$ cat src/rtl/romulus_pkg.sv
// Shared definitions for the Romulus block-counter tweakey lane.
// Holds the domain separator bytes, the default feedback polynomials,
// the lane width helper and the stepping FSM state type.
package romulus_pkg;

    // Domain separator bytes placed below the counter bytes in the lane
    localparam logic [7:0] DOM_AD  = 8'h08;
    localparam logic [7:0] DOM_MSG = 8'h04;
    localparam logic [7:0] DOM_TAG = 8'h15;

    // Feedback masks: x^56+x^7+x^4+x^2+1 and x^8+x^4+x^3+x^2+1 (8-bit test counter)
    localparam logic [55:0] POLY_56 = 56'h95;
    localparam logic [7:0]  POLY_8  = 8'h1D;

    // Lane width: 64 bits for the half tweakey, 128 bits for the full one
    function automatic int tkz_w(input int full_tk);
        return 64 + 64 * ((full_tk != 0) ? 1 : 0);
    endfunction

    // Stepping FSM: a 2-step request spends its second cycle in ST_STEP2
    typedef enum logic [0:0] {
        ST_IDLE  = 1'b0,
        ST_STEP2 = 1'b1
    } cnt_state_t;

endpackage

$ cat src/rtl/romulus_lfsr_step.sv
// Combinational single LFSR step: shift left, fold POLY back in when the
// MSB falls off the top.
module romulus_lfsr_step #(
    parameter int               CNT_W = 56,
    parameter logic [CNT_W-1:0] POLY  = CNT_W'(56'h95)
) (
    input  logic [CNT_W-1:0] cur,
    output logic [CNT_W-1:0] nxt
);

    assign nxt = {cur[CNT_W-2:0], 1'b0} ^ (cur[CNT_W-1] ? POLY : '0);

endmodule

$ cat src/rtl/romulus_cnt_unit.sv
// LFSR block counter plus domain byte forming the TK3 counter lane.
// Advances 1 or 2 LFSR steps per valid/ready request, flags (sticky) when
// the counter returns to its seed, and emits the byte-reversed lane.
// Optional checkpoint/restore is built when ROMULUS_CNT_CHECKPOINT_EN is
// defined; without it save/restore are ignored.
module romulus_cnt_unit
    import romulus_pkg::*;
#(
    parameter int               CNT_W   = 56,
    parameter logic [CNT_W-1:0] POLY    = CNT_W'(POLY_56),
    parameter int               FULL_TK = 0,
    localparam int              TKZ_W   = tkz_w(FULL_TK)
) (
    input  logic             clk,
    input  logic             rst_n,
    input  logic             init,
    input  logic             dom_load,
    input  logic [7:0]       domain,
    input  logic             step_valid,
    input  logic [1:0]       step_n,
    output logic             step_ready,
    input  logic             save,
    input  logic             restore,
    output logic [CNT_W-1:0] counter,
    output logic [TKZ_W-1:0] tkz,
    output logic             exhausted
);

    localparam logic [CNT_W-1:0] SEED = CNT_W'(1);

    generate
        if ((CNT_W % 8) != 0 || CNT_W < 8 || CNT_W > 120 || (CNT_W + 8) > TKZ_W) begin : g_bad_cfg
            $error("romulus_cnt_unit: unsupported CNT_W/FULL_TK combination");
        end
    endgenerate

    cnt_state_t       state_reg;
    logic [CNT_W-1:0] counter_reg;
    logic [7:0]       domain_reg;
    logic             exhausted_reg;
    logic [CNT_W-1:0] step_next;
    logic             accept;
    logic             do_step;
    logic             do_restore;

    // Single shared step function: both FSM states advance from counter_reg
    romulus_lfsr_step #(
        .CNT_W (CNT_W),
        .POLY  (POLY)
    ) u_step (
        .cur (counter_reg),
        .nxt (step_next)
    );

`ifdef ROMULUS_CNT_CHECKPOINT_EN
    logic [CNT_W-1:0] ckpt_reg;
    logic             ckpt_exh_reg;

    assign do_restore = restore;

    // Checkpoint snapshot of counter and exhaustion flag (pre-update values)
    always_ff @(posedge clk or negedge rst_n) begin
        if (!rst_n) begin
            ckpt_reg     <= SEED;
            ckpt_exh_reg <= 1'b0;
        end else if (init) begin
            ckpt_reg     <= SEED;
            ckpt_exh_reg <= 1'b0;
        end else if (save) begin
            ckpt_reg     <= counter_reg;
            ckpt_exh_reg <= exhausted_reg;
        end
    end
`else
    // Checkpointing not built: save/restore are accepted but have no effect
    logic unused_ckpt_in;
    assign unused_ckpt_in = &{1'b0, save, restore};
    assign do_restore     = 1'b0;
`endif

    assign step_ready = (state_reg == ST_IDLE);
    assign accept     = step_valid & step_ready;
    // step_n = 0 completes the handshake without moving anything
    assign do_step    = (accept && (step_n != 2'd0)) || (state_reg == ST_STEP2);

    // Counter, exhaustion flag and FSM: init > restore > step
    always_ff @(posedge clk or negedge rst_n) begin
        if (!rst_n) begin
            counter_reg   <= SEED;
            exhausted_reg <= 1'b0;
            state_reg     <= ST_IDLE;
        end else if (init) begin
            counter_reg   <= SEED;
            exhausted_reg <= 1'b0;
            state_reg     <= ST_IDLE;
        end else if (do_restore) begin
`ifdef ROMULUS_CNT_CHECKPOINT_EN
            counter_reg   <= ckpt_reg;
            exhausted_reg <= ckpt_exh_reg;
`endif
            state_reg     <= ST_IDLE;
        end else if (do_step) begin
            // Once the period is used up the counter freezes but the
            // handshake timing stays the same
            if (!exhausted_reg) begin
                counter_reg <= step_next;
                if (step_next == SEED) begin
                    exhausted_reg <= 1'b1;
                end
            end
            if (state_reg == ST_IDLE && step_n[1]) begin
                state_reg <= ST_STEP2;
            end else begin
                state_reg <= ST_IDLE;
            end
        end
    end

    // Domain byte register, independent of stepping
    always_ff @(posedge clk or negedge rst_n) begin
        if (!rst_n) begin
            domain_reg <= 8'h00;
        end else if (init) begin
            domain_reg <= 8'h00;
        end else if (dom_load) begin
            domain_reg <= domain;
        end
    end

    // Lane assembly: counter bytes reversed at the top, domain below, zero pad
    always_comb begin
        tkz = '0;
        for (int k = 0; k < CNT_W / 8; k++) begin
            tkz[TKZ_W-1-8*k -: 8] = counter_reg[8*k +: 8];
        end
        tkz[TKZ_W-1-CNT_W -: 8] = domain_reg;
    end

    assign counter   = counter_reg;
    assign exhausted = exhausted_reg;

endmodule
$ cat config.mk
export PLATFORM = ihp-sg13g2
export DESIGN_NAME = romulus_cnt_unit
export DESIGN_NICKNAME = d
export VERILOG_FILES = /design/src/rtl/romulus_pkg.sv /design/src/rtl/romulus_lfsr_step.sv /design/src/rtl/romulus_cnt_unit.sv
export SDC_FILE = /design/constraint.sdc
export NUM_CORES = 1
export LEC_CHECK = 0
export BUFFER_PORTS_ARGS = -buffer_cell sg13g2_buf_2
export CAP_MARGIN = 30
export CORE_ASPECT_RATIO = 0.7
export CORE_MARGIN = 25
export CORE_UTILIZATION = 36
export CTS_CLUSTER_SIZE = 4
export DETAILED_ROUTE_END_ITERATION = 16
export PLACE_DENSITY = 0.71
export RECOVER_POWER = 25
export SYNTH_ARGS = -nofsm -noshare
export SYNTH_HDL_FRONTEND = slang
export SYNTH_SLANG_ARGS = --single-unit
$ cat constraint.sdc
create_clock -name clk -period 1.5 [get_ports clk]
set_clock_uncertainty 0.2 [all_clocks]
set_input_delay 0.375 -clock clk [delete_from_list [all_inputs] [get_ports clk]]
set_output_delay 0.375 -clock clk [all_outputs]
set_load 0.01 [all_outputs]
$ cat ihp-sg13g2_excerpts/config.mk
# Excerpt of ihp-sg13g2/config.mk
# A value set with ?= is a default, which the design's own settings replace.
export DONT_USE_CELLS += \
sg13g2_lgcp_1 \
sg13g2_sighold \
sg13g2_slgcp_1 \
sg13g2_dfrbp_2
export CORE_MARGIN ?= 17.5
export PLACE_DENSITY ?= 0.65
export MIN_ROUTING_LAYER    ?= Metal2
export MAX_ROUTING_LAYER    ?= Metal5
$ cat ihp-sg13g2_excerpts/tech.lef
# Excerpt of ihp-sg13g2/lef/sg13g2_tech.lef
LAYER Metal2
  TYPE ROUTING ;
  DIRECTION VERTICAL ;
  PITCH 0.48 ;
  WIDTH 0.20 ;
END Metal2
LAYER Metal3
  TYPE ROUTING ;
  DIRECTION HORIZONTAL ;
  PITCH 0.42 ;
  WIDTH 0.20 ;
END Metal3
LAYER Metal4
  TYPE ROUTING ;
  DIRECTION VERTICAL ;
  PITCH 0.48 ;
  WIDTH 0.20 ;
END Metal4
LAYER Metal5
  TYPE ROUTING ;
  DIRECTION HORIZONTAL ;
  PITCH 0.42 ;
  WIDTH 0.20 ;
END Metal5
# Excerpt of ihp-sg13g2/lef/sg13g2_stdcell.lef
SITE CoreSite
  CLASS CORE ;
  SIZE 0.48 BY 3.78 ;
END CoreSite
$ cat ihp-sg13g2_excerpts/setRC.tcl
# Excerpt of ihp-sg13g2/setRC.tcl
# kohm/um and pF/um, for estimates until the routed wires are extracted.
set_layer_rc -layer Metal2 -resistance 2.53519E-03 -capacitance 1.69121E-04
set_layer_rc -layer Metal3 -resistance 1.54329E-03 -capacitance 1.82832E-04
set_layer_rc -layer Metal4 -resistance 6.31424E-04 -capacitance 1.66454E-04
set_layer_rc -layer Metal5 -resistance 6.84051E-04 -capacitance 8.57431E-05
set_wire_rc -signal -resistance 2.07259E-03 -capacitance 1.73072E-04
set_wire_rc -clock -resistance 2.48603E-03 -capacitance 1.44812E-04
$ cat ihp-sg13g2_excerpts/cells.lib
/* Parts of the Liberty data used for synthesis and timing (excerpt, values as in the source). It
   holds, for a selection of cell families, the type with the most instances after synthesis of the
   first run. It also covers part of the worst setup path after layout of the first run. Some of
   that path's arcs have their delay table, in full. Everything else is left out. */
/* ihp-sg13g2/lib/sg13g2_stdcell_typ_1p20V_25C.lib */
library (sg13g2_stdcell_typ_1p20V_25C) {
  delay_model : table_lookup;
  capacitive_load_unit (1,pf);
  leakage_power_unit : "1pW";
  time_unit : "1ns";
  voltage_unit : "1V";
  nom_temperature : 25;
  nom_voltage : 1.2;
  operating_conditions (sg13g2_stdcell_typ_1p20V_25C) {
    process : 1;
    temperature : 25;
    voltage : 1.2;
  }
  lu_table_template (TIMING_DELAY_7x7ds1) {
    variable_1 : input_net_transition;
    variable_2 : total_output_net_capacitance;
  }
  cell (sg13g2_buf_1) {
    area : 7.2576;
    cell_leakage_power : 110.317;
    pin (X) {
      direction : "output";
      function : "A";
    }
    pin (A) {
      direction : "input";
      capacitance : 0.00226339;
    }
  }
  cell (sg13g2_dfrbpq_1) {
    area : 48.9888;
    cell_leakage_power : 510.516;
    pin (Q) {
      direction : "output";
      function : "IQ";
      timing () {
        related_pin : "CLK";
        timing_sense : non_unate;
        timing_type : rising_edge;
        cell_rise (TIMING_DELAY_7x7ds1) {
          index_1 ("0.0186, 0.0966, 0.174, 0.3294, 0.6408, 1.263, 2.5074");
          index_2 ("0.001, 0.0234, 0.039, 0.0648, 0.108, 0.18, 0.3");
          values ( \
            "0.156312, 0.221556, 0.264872, 0.336742, 0.456284, 0.655461, 0.98727", \
            "0.193883, 0.259702, 0.303134, 0.374646, 0.494267, 0.693571, 1.02603", \
            "0.219552, 0.28525, 0.328671, 0.400172, 0.519756, 0.718981, 1.05283", \
            "0.258003, 0.323679, 0.367198, 0.438686, 0.558207, 0.75734, 1.0894", \
            "0.313349, 0.378983, 0.422406, 0.494019, 0.613563, 0.812697, 1.14462", \
            "0.389671, 0.455303, 0.498808, 0.570266, 0.689911, 0.889149, 1.22102", \
            "0.492522, 0.55849, 0.601935, 0.673454, 0.793027, 0.992345, 1.32417" \
          );
        }
      }
    }
    pin (CLK) {
      direction : "input";
      capacitance : 0.00276968;
    }
    pin (D) {
      direction : "input";
      capacitance : 0.00141962;
    }
    pin (RESET_B) {
      direction : "input";
      capacitance : 0.00508666;
    }
    ff (IQ,IQN) {
      clear : "RESET_B'";
      clocked_on : "CLK";
      next_state : "D";
    }
  }
  cell (sg13g2_inv_1) {
    area : 5.4432;
    pin (Y) {
      direction : "output";
      function : "!(A)";
      timing () {
        related_pin : "A";
        timing_sense : negative_unate;
        timing_type : combinational;
        cell_fall (TIMING_DELAY_7x7ds1) {
          index_1 ("0.0186, 0.0966, 0.174, 0.3294, 0.6408, 1.263, 2.5074");
          index_2 ("0.001, 0.0234, 0.039, 0.0648, 0.108, 0.18, 0.3");
          values ( \
            "0.0198838, 0.0721482, 0.106608, 0.163526, 0.258838, 0.417664, 0.68239", \
            "0.0396842, 0.11785, 0.155482, 0.21366, 0.309006, 0.467732, 0.732414", \
            "0.0504068, 0.151895, 0.196172, 0.259858, 0.357974, 0.517016, 0.781368", \
            "0.0639681, 0.20284, 0.259958, 0.33725, 0.447722, 0.613551, 0.87889", \
            "0.0825663, 0.278092, 0.355484, 0.457674, 0.59548, 0.788178, 1.07181", \
            "0.10692, 0.382434, 0.493138, 0.633677, 0.820791, 1.06594, 1.40599", \
            "0.138582, 0.518518, 0.678865, 0.883179, 1.1421, 1.4823, 1.92415" \
          );
        }
      }
    }
    pin (A) {
      direction : "input";
      capacitance : 0.00286745;
    }
  }
  cell (sg13g2_nand2_1) {
    area : 7.2576;
    cell_leakage_power : 81.2456;
    pin (Y) {
      direction : "output";
      function : "!(A*B)";
    }
    pin (A) {
      direction : "input";
      capacitance : 0.00288593;
    }
    pin (B) {
      direction : "input";
      capacitance : 0.00297812;
    }
  }
  cell (sg13g2_o21ai_1) {
    area : 9.072;
    cell_leakage_power : 126.64;
    pin (Y) {
      direction : "output";
      function : "!((A1+A2)*B1)";
    }
    pin (A1) {
      direction : "input";
      capacitance : 0.00337155;
    }
    pin (A2) {
      direction : "input";
      capacitance : 0.0033406;
    }
    pin (B1) {
      direction : "input";
      capacitance : 0.00320963;
    }
  }
  cell (sg13g2_or4_1) {
    area : 14.5152;
    pin (X) {
      direction : "output";
      function : "(A+B+C+D)";
      timing () {
        related_pin : "C";
        timing_sense : positive_unate;
        timing_type : combinational;
        cell_fall (TIMING_DELAY_7x7ds1) {
          index_1 ("0.0186, 0.0966, 0.174, 0.3294, 0.6408, 1.263, 2.5074");
          index_2 ("0.001, 0.0234, 0.039, 0.0648, 0.108, 0.18, 0.3");
          values ( \
            "0.166238, 0.252877, 0.294672, 0.356589, 0.454799, 0.615515, 0.882243", \
            "0.191865, 0.279143, 0.320768, 0.382448, 0.481033, 0.642073, 0.908289", \
            "0.213231, 0.301363, 0.343039, 0.405562, 0.50387, 0.664672, 0.931329", \
            "0.247228, 0.338341, 0.380683, 0.443769, 0.542969, 0.704174, 0.971078", \
            "0.297217, 0.393971, 0.437515, 0.501449, 0.600507, 0.762731, 1.03029", \
            "0.365647, 0.474943, 0.520786, 0.586176, 0.686071, 0.84759, 1.11574", \
            "0.463388, 0.592386, 0.643482, 0.712625, 0.816076, 0.978397, 1.24595" \
          );
        }
      }
    }
    pin (A) {
      direction : "input";
      capacitance : 0.00258785;
    }
    pin (B) {
      direction : "input";
      capacitance : 0.00249715;
    }
    pin (C) {
      direction : "input";
      capacitance : 0.00246439;
    }
    pin (D) {
      direction : "input";
      capacitance : 0.00238229;
    }
  }
}
# Cells and area after synthesis of the first run, for the excerpt's cell types
[synth_cells_by_type] cell="dfrbpq_1" count=66 area_um2=3233.3
[synth_cells_by_type] cell="buf_1" count=63 area_um2=457.2
[synth_cells_by_type] cell="nand2_1" count=59 area_um2=428.2
[synth_cells_by_type] cell="o21ai_1" count=54 area_um2=489.9
[synth_cells_by_type] cell="inv_1" count=3 area_um2=16.3
[synth_cells_by_type] cell="or4_1" count=2 area_um2=29.0
[synth_cells_by_type] cell="other types (18)" count=116 area_um2=1415.2
[synth_cells_by_type] cell="all cells" count=363 area_um2=6069.1

# Cell delays on the worst setup path of the routed design of the first run
# With extracted wires. A load is pins plus wire; the timer also models wire resistance, so a delay can differ from the table's value at that load.
[layout_path_start] path_type="reg2reg" launch_clk_at_ns=0.2880
[layout_path_arcs] cell="dfrbpq_1" pins="CLK->Q" edge_in_out="rise->rise" wire_delay_in_ns=0.0000 input_slew_ns=0.0273 fanout=8 output_load_pF=0.0433 cell_delay_ns=0.2806
[layout_path_arcs] cell="inv_1" pins="A->Y" edge_in_out="rise->fall" wire_delay_in_ns=0.0006 input_slew_ns=0.1803 fanout=3 output_load_pF=0.0121 cell_delay_ns=0.1018
[layout_path_arcs] cell="nor4_1" pins="D->Y" edge_in_out="fall->rise" wire_delay_in_ns=0.0001 input_slew_ns=0.0744 fanout=1 output_load_pF=0.0062 cell_delay_ns=0.1512
[layout_path_arcs] cell="nand4_1" pins="D->Y" edge_in_out="rise->fall" wire_delay_in_ns=0.0001 input_slew_ns=0.1636 fanout=1 output_load_pF=0.0036 cell_delay_ns=0.1461
[layout_path_arcs] cell="or4_1" pins="C->X" edge_in_out="fall->fall" wire_delay_in_ns=0.0000 input_slew_ns=0.1113 fanout=1 output_load_pF=0.0072 cell_delay_ns=0.2201
[layout_path_arcs] cell="a22oi_1" pins="A2->Y" edge_in_out="fall->rise" wire_delay_in_ns=0.0001 input_slew_ns=0.0547 fanout=1 output_load_pF=0.0052 cell_delay_ns=0.1003
[layout_path_end] arrival_ns=1.2890 required_ns=1.4553 setup_slack_ns=0.1663

==> metrics.txt, run 1 <==
total grt overflow 0; combinational share of power 5.7%; TritonCTS clock tree built; most frequent cell after synthesis dfrbpq_1; Reg power frac 48.9%; switching part of the total 16.1%; Final ANT Viol Nets 0; net count after synthesis 380; DRC Markers 0; Detail Placement HPWL 11700 µm; Setup crit start kind register; top-area cell type share of the netlist area 53.3%; FF+latch count, synth 66; 1st-iter DRT viols 161; post-synthesis sequential area ratio 53.3%; Setup Crit Path Kind register to register; Tapcells 0; crit end category register; failing checks max-fanout violations; routed length per instance 27.7 µm; share of cells above drive strength 1 34.7%; max-fanout violation count 1; Vias per Instance 5.39; hold buffer count at CTS 0; P_sw 802 µW; Synth Instances 363; worst hold slack 53.2 ps; final worst slack 166 ps; H-tree depth 4; Post-Syn Area 6070 µm²; Total Wirelength 14300 µm; die width 205 µm; Root Driver buf_8; clock-pin slew on the worst setup and hold paths 30 ps; area grow syn2layout 30.8%; final setup fails 0; total setup buffers inserted after CTS 0; fin util 48.5%; internal power 4180 µW; ys flop type dfrbpq_1; Rel. slew slack 90.1%; hold path cells 3; reg2reg path depth 5; Post-DP Area 7100 µm²; antenna fix cells 0; Clock Path Buffers 2; row count 28; first-pass GRT wire length 21600 µm; YS warnings 1; Num CTS Buffers 17; Worst Path Arrival 1290 ps; status finished, violations left; Pins Over Slew Limit 0; CORE AREA 16400 µm²; fin crit share 88.9%; GRT Util Overall 5.91%; Tmin final 1330 ps; initial antenna violation count 0; pre-CTS setup slack -88.2 ps; placed insts 485; Syn Area/Cell 16.7 µm²; distinct cell type count after synthesis 24; Clock Sink Count 66; power per cell area 628 nW/µm²; RSZ-0062 raised after global routing false; I/O Pins 139; die area 32600 µm²; cell taking the most area after synthesis dfrbpq_1; first-pass detailed-route iteration total 4; design area 7940 µm²; Fmax 0.750 GHz; Lkg Pwr 0.587 µW; vias in the first global route 2958; Max FO, Critical Path 8; synth top area cells dfrbpq_1 (53%), nand2b_1 (8.7%), o21ai_1 (8.1%), buf_1 (7.5%), nand2_1 (7.1%); Synth top cells by count dfrbpq_1 (66), buf_1 (63), nand2_1 (59); Clock Power Share 45.3%; Via Count 2781; PortBufs 136; Skew-Pair Late Insertion Delay 290 ps; largest net degree at the start of global routing 17; overall die height 159 µm; peak supply drop 5300 µV; number of flip-flops in the largest register 56; max cap viols 0; Finished Layout Cells 516; worst path required time 1460 ps; final-stage net count 521; Hold Path Class input port to register; Final Wtd Congestion 0.562; actual slew at the worst max-slew pin 248 ps; initial core utilization 37.1%; Hold Vio Cnt, Final 0
[worst paths after layout]
| check | startpoint | to | slack, ps |
|---|---|---|---|
| min reg2reg | state_reg | state_reg | 80 |
| min in group asynchronous | rst_n | counter[14] | 300 |
| max in group asynchronous | rst_n | counter[38] | 490 |
| max reg2reg | counter[55] | exhausted | 170 |
| max | counter[55] | exhausted | 170 |
| min | step_n[1] | state_reg | 50 |
[per-stage QoR]
step	TNS (ps)	total power (µW)
5_1_grt	0	5140
6_report	0	4980
4_1_cts	0	5030
2_1_floorplan	0	2650
3_3_place_gp	-181	2740
3_5_place_dp	-213	2750
[worst max-delay path: stages (launching register included)]
cell and delay (ps):
dfrbpq_1 280, inv_1 100, nor4_1 150, nand4_1 150, or4_1 220, a22oi_1 100
[cells by family (layout without fill, tap and decap cells)]
| kind of cell | after synthesis | after routing | share of synthesized area, % |
|---|---|---|---|
| xor+xnor | 3 | 3 | 0.717 |
| mux | 1 | 1 | 0.299 |
| compound gates | 67 | 67 | 10.3 |
| simple gates | 146 | 146 | 21.3 |
| buf+inv | 80 | 233 | 14.1 |
| flops | 66 | 66 | 53.3 |
[timing repair]
action                     CTS  global route
gates resized for setup      1             6
pin swaps                    0             2
setup endpoints to repair    1             1
[cell type report]
class                           instances  area [µm²]
Fill cell                             953        8420
Sequential cell                        66        3240
Multi-Input combinational cell        217        2000
Timing Repair Buffer                  198        1850
Clock buffer                           17         749
Clock inverter                         14        76.2
Inverter                                4        27.2
[placed cells by master, fill, tap and decap left out, types with 2 or more instances in the layout]
master      n
buf_2     140
dfrbpq_1   62
nand2_1    59
nand2b_1   58
o21ai_1    54
buf_1      48
inv_1      17
buf_16     16
nor4_1     11
buf_8      10
a21oi_1     8
dfrbpq_2    4
xnor2_1     3
nor3_2      3
a21o_1      3
nor3_1      3
nand4_1     3
nand3b_1    2
or4_1       2
nor4_2      2
[routing by layer]
metal	global-route usage [%]	routed length [µm]	up-vias
Metal3	10.1	6790	24
Metal5	0	14	-
Metal2	13.9	7400	1257
Metal4	0	92	2
Metal1	-	-	1498
[power by group through the flow]
stage | Clock [µW] | Combinational [µW] | Sequential [µW]
6_report | 2260 | 285 | 2440
5_1_grt | 2390 | 312 | 2440
4_1_cts | 2300 | 291 | 2440
3_5_place_dp | 0 | 290 | 2460
3_3_place_gp | 0 | 284 | 2460
2_1_floorplan | 0 | 185 | 2460
Power figures use the tool's default switching activity.
==> inputs of run 2 (changes only) <==
--- a/config.mk
+++ b/config.mk
@@ -9,10 +9,10 @@
 export CAP_MARGIN = 30
 export CORE_ASPECT_RATIO = 0.7
 export CORE_MARGIN = 25
-export CORE_UTILIZATION = 36
+export CORE_UTILIZATION = 25
 export CTS_CLUSTER_SIZE = 4
 export DETAILED_ROUTE_END_ITERATION = 16
-export PLACE_DENSITY = 0.71
+export PLACE_DENSITY = 0.56
 export RECOVER_POWER = 25
 export SYNTH_ARGS = -nofsm -noshare
 export SYNTH_HDL_FRONTEND = slang
==> run 2 against run 1 <==
Effect of this change: the run still ends with max-fanout violations unresolved; final cell count is 0.39% lower; sequential share of layout area is 0.62 points lower; cell area is 1.5% higher; worst setup slack worse by 20 ps; worst hold slack worse by 8.4 ps; total power is 1.2% higher; sequential power hardly changed; non-clock buffer count is 2 lower; clock power is 2% higher; first-iteration DRC count is 20% lower; sequential cell count stayed put; critical path type is now register to output port; largest power group unchanged.
==> metrics.txt, run 2 (synthesized netlist as in run 1, its figures left out) <==
DRT Metal2 WL 7810 µm; clock-pin slew on the worst setup and hold paths 30 ps; Metal3 Wirelength 7310 µm; total grt overflow 0; Detail Placement HPWL 12200 µm; Worst Path Arrival 780 ps; TritonCTS clock tree built; routed length per instance 29.5 µm; P_sw 840 µW; fin util 33.8%; fin crit share 90.2%; Vias per Instance 5.29; crit end category output port; Metal4 WL post-DR 44 µm; I/O Pins 139; die width 236 µm; die area 42600 µm²; design area 8060 µm²; Skew-Pair Late Insertion Delay 290 ps; commonest non-fill, non-tap cell in the layout buf_2; Rel. slew slack 90.5%; CORE AREA 23900 µm²; Final Wtd Congestion 0.576; GRT Util Overall 4.77%; Setup crit start kind register; Setup Crit Path Kind register to output port; max cap viols 0; Tapcells 0; Clock Path Buffers 2; row count 34; Tmin final 1350 ps; largest net degree at the start of global routing 17; PortBufs 136; antenna fix cells 0; Max FO, Critical Path 4; Pins Over Slew Limit 0; Root Driver buf_8; Num CTS Buffers 17; power per cell area 626 nW/µm²; Hold Path Class input port to register; worst path required time 920 ps; first-pass GRT wire length 22400 µm; final setup fails 0; Via Count 2719; actual slew at the worst max-slew pin 239 ps; worst hold slack 44.9 ps; Final ANT Viol Nets 0; failing checks max-fanout violations; 1st-iter DRT viols 129; max-fanout violation count 1; Total Wirelength 15200 µm; initial core utilization 25.4%; Fmax 0.739 GHz; final-stage net count 519; share of cells above drive strength 1 35.6%; internal power 4200 µW; switching part of the total 16.7%; number of flip-flops in the largest register 56; status finished, violations left; H-tree depth 4; RSZ-0062 raised after global routing false; Post-DP Area 7210 µm²; vias in the first global route 2971; pre-CTS setup slack -89.9 ps; combinational share of power 6.1%; Setup TNS 0 ps; initial antenna violation count 0; DRC Markers 0; most frequent cells in the layout buf_2 (140), dfrbpq_1 (63), nand2_1 (59), nand2b_1 (58), o21ai_1 (54); overall die height 180 µm; final worst slack 147 ps; area grow syn2layout 32.8%; Reg power frac 48.4%; peak supply drop 8600 µV; Clock Sink Count 66; Clock Power Share 45.5%; Hold Vio Cnt, Final 0; Lkg Pwr 1.04 µW; first-pass detailed-route iteration total 4
==> run 2: layer usage <==
metal,vias up,share of wire (%),track usage [%]
Metal5,-,0,0
Metal4,0,0.29,0
Metal1,1502,-,-
Metal3,14,48,8.45
Metal2,1203,51,10.8
==> run 2: metrics by stage <==
step,total power [µW],std cells
after floorplan,2650,363
after global placement,2770,480
after detailed placement,2780,481
after CTS,5090,512
after global routing,5200,514
final,5040,514
==> run 2: area by class of cell <==
type | instances | area [µm²]
clock buffers | 17 | 749
clock inverters | 14 | 76.2
fillers | 1583 | 15800
inverters | 4 | 27.2
multi-input cells | 217 | 2000
flip-flops and latches | 66 | 3240
repair buffers | 196 | 1970
==> run 2: path summary, 6_finish.rpt <==
path	from	endpoint	slack (ps)	cells past startpoint
min	step_valid	state_reg	40	3
min in group asynchronous	rst_n	counter[50]	390	2
max reg2reg	counter[41]	exhausted	170	5
min reg2reg	state_reg	state_reg	80	1
max	counter[53]	tkz[13]	150	2
max in group asynchronous	rst_n	counter[15]	340	4
==> run 2: worst max-delay path, stage by stage (launching register included) <==
cell      delay [ps]
dfrbpq_1         200
buf_1            150
buf_2            140
==> run 2: power groups by stage <==
stage / clock network [µW] / logic (µW) / registers (µW)
after detailed placement: 0 / 318 / 2460
final: 2300 / 310 / 2440
after global placement: 0 / 314 / 2460
after global routing: 2430 / 338 / 2440
after CTS: 2340 / 319 / 2440
after floorplan: 0 / 185 / 2460
==> run 2: repair_timing <==
action                     CTS  global route
gates resized for setup      1             5
setup endpoints to repair    1             1
hold buffers                 0             0
pin swaps                    0             3
setup buffers                0             2
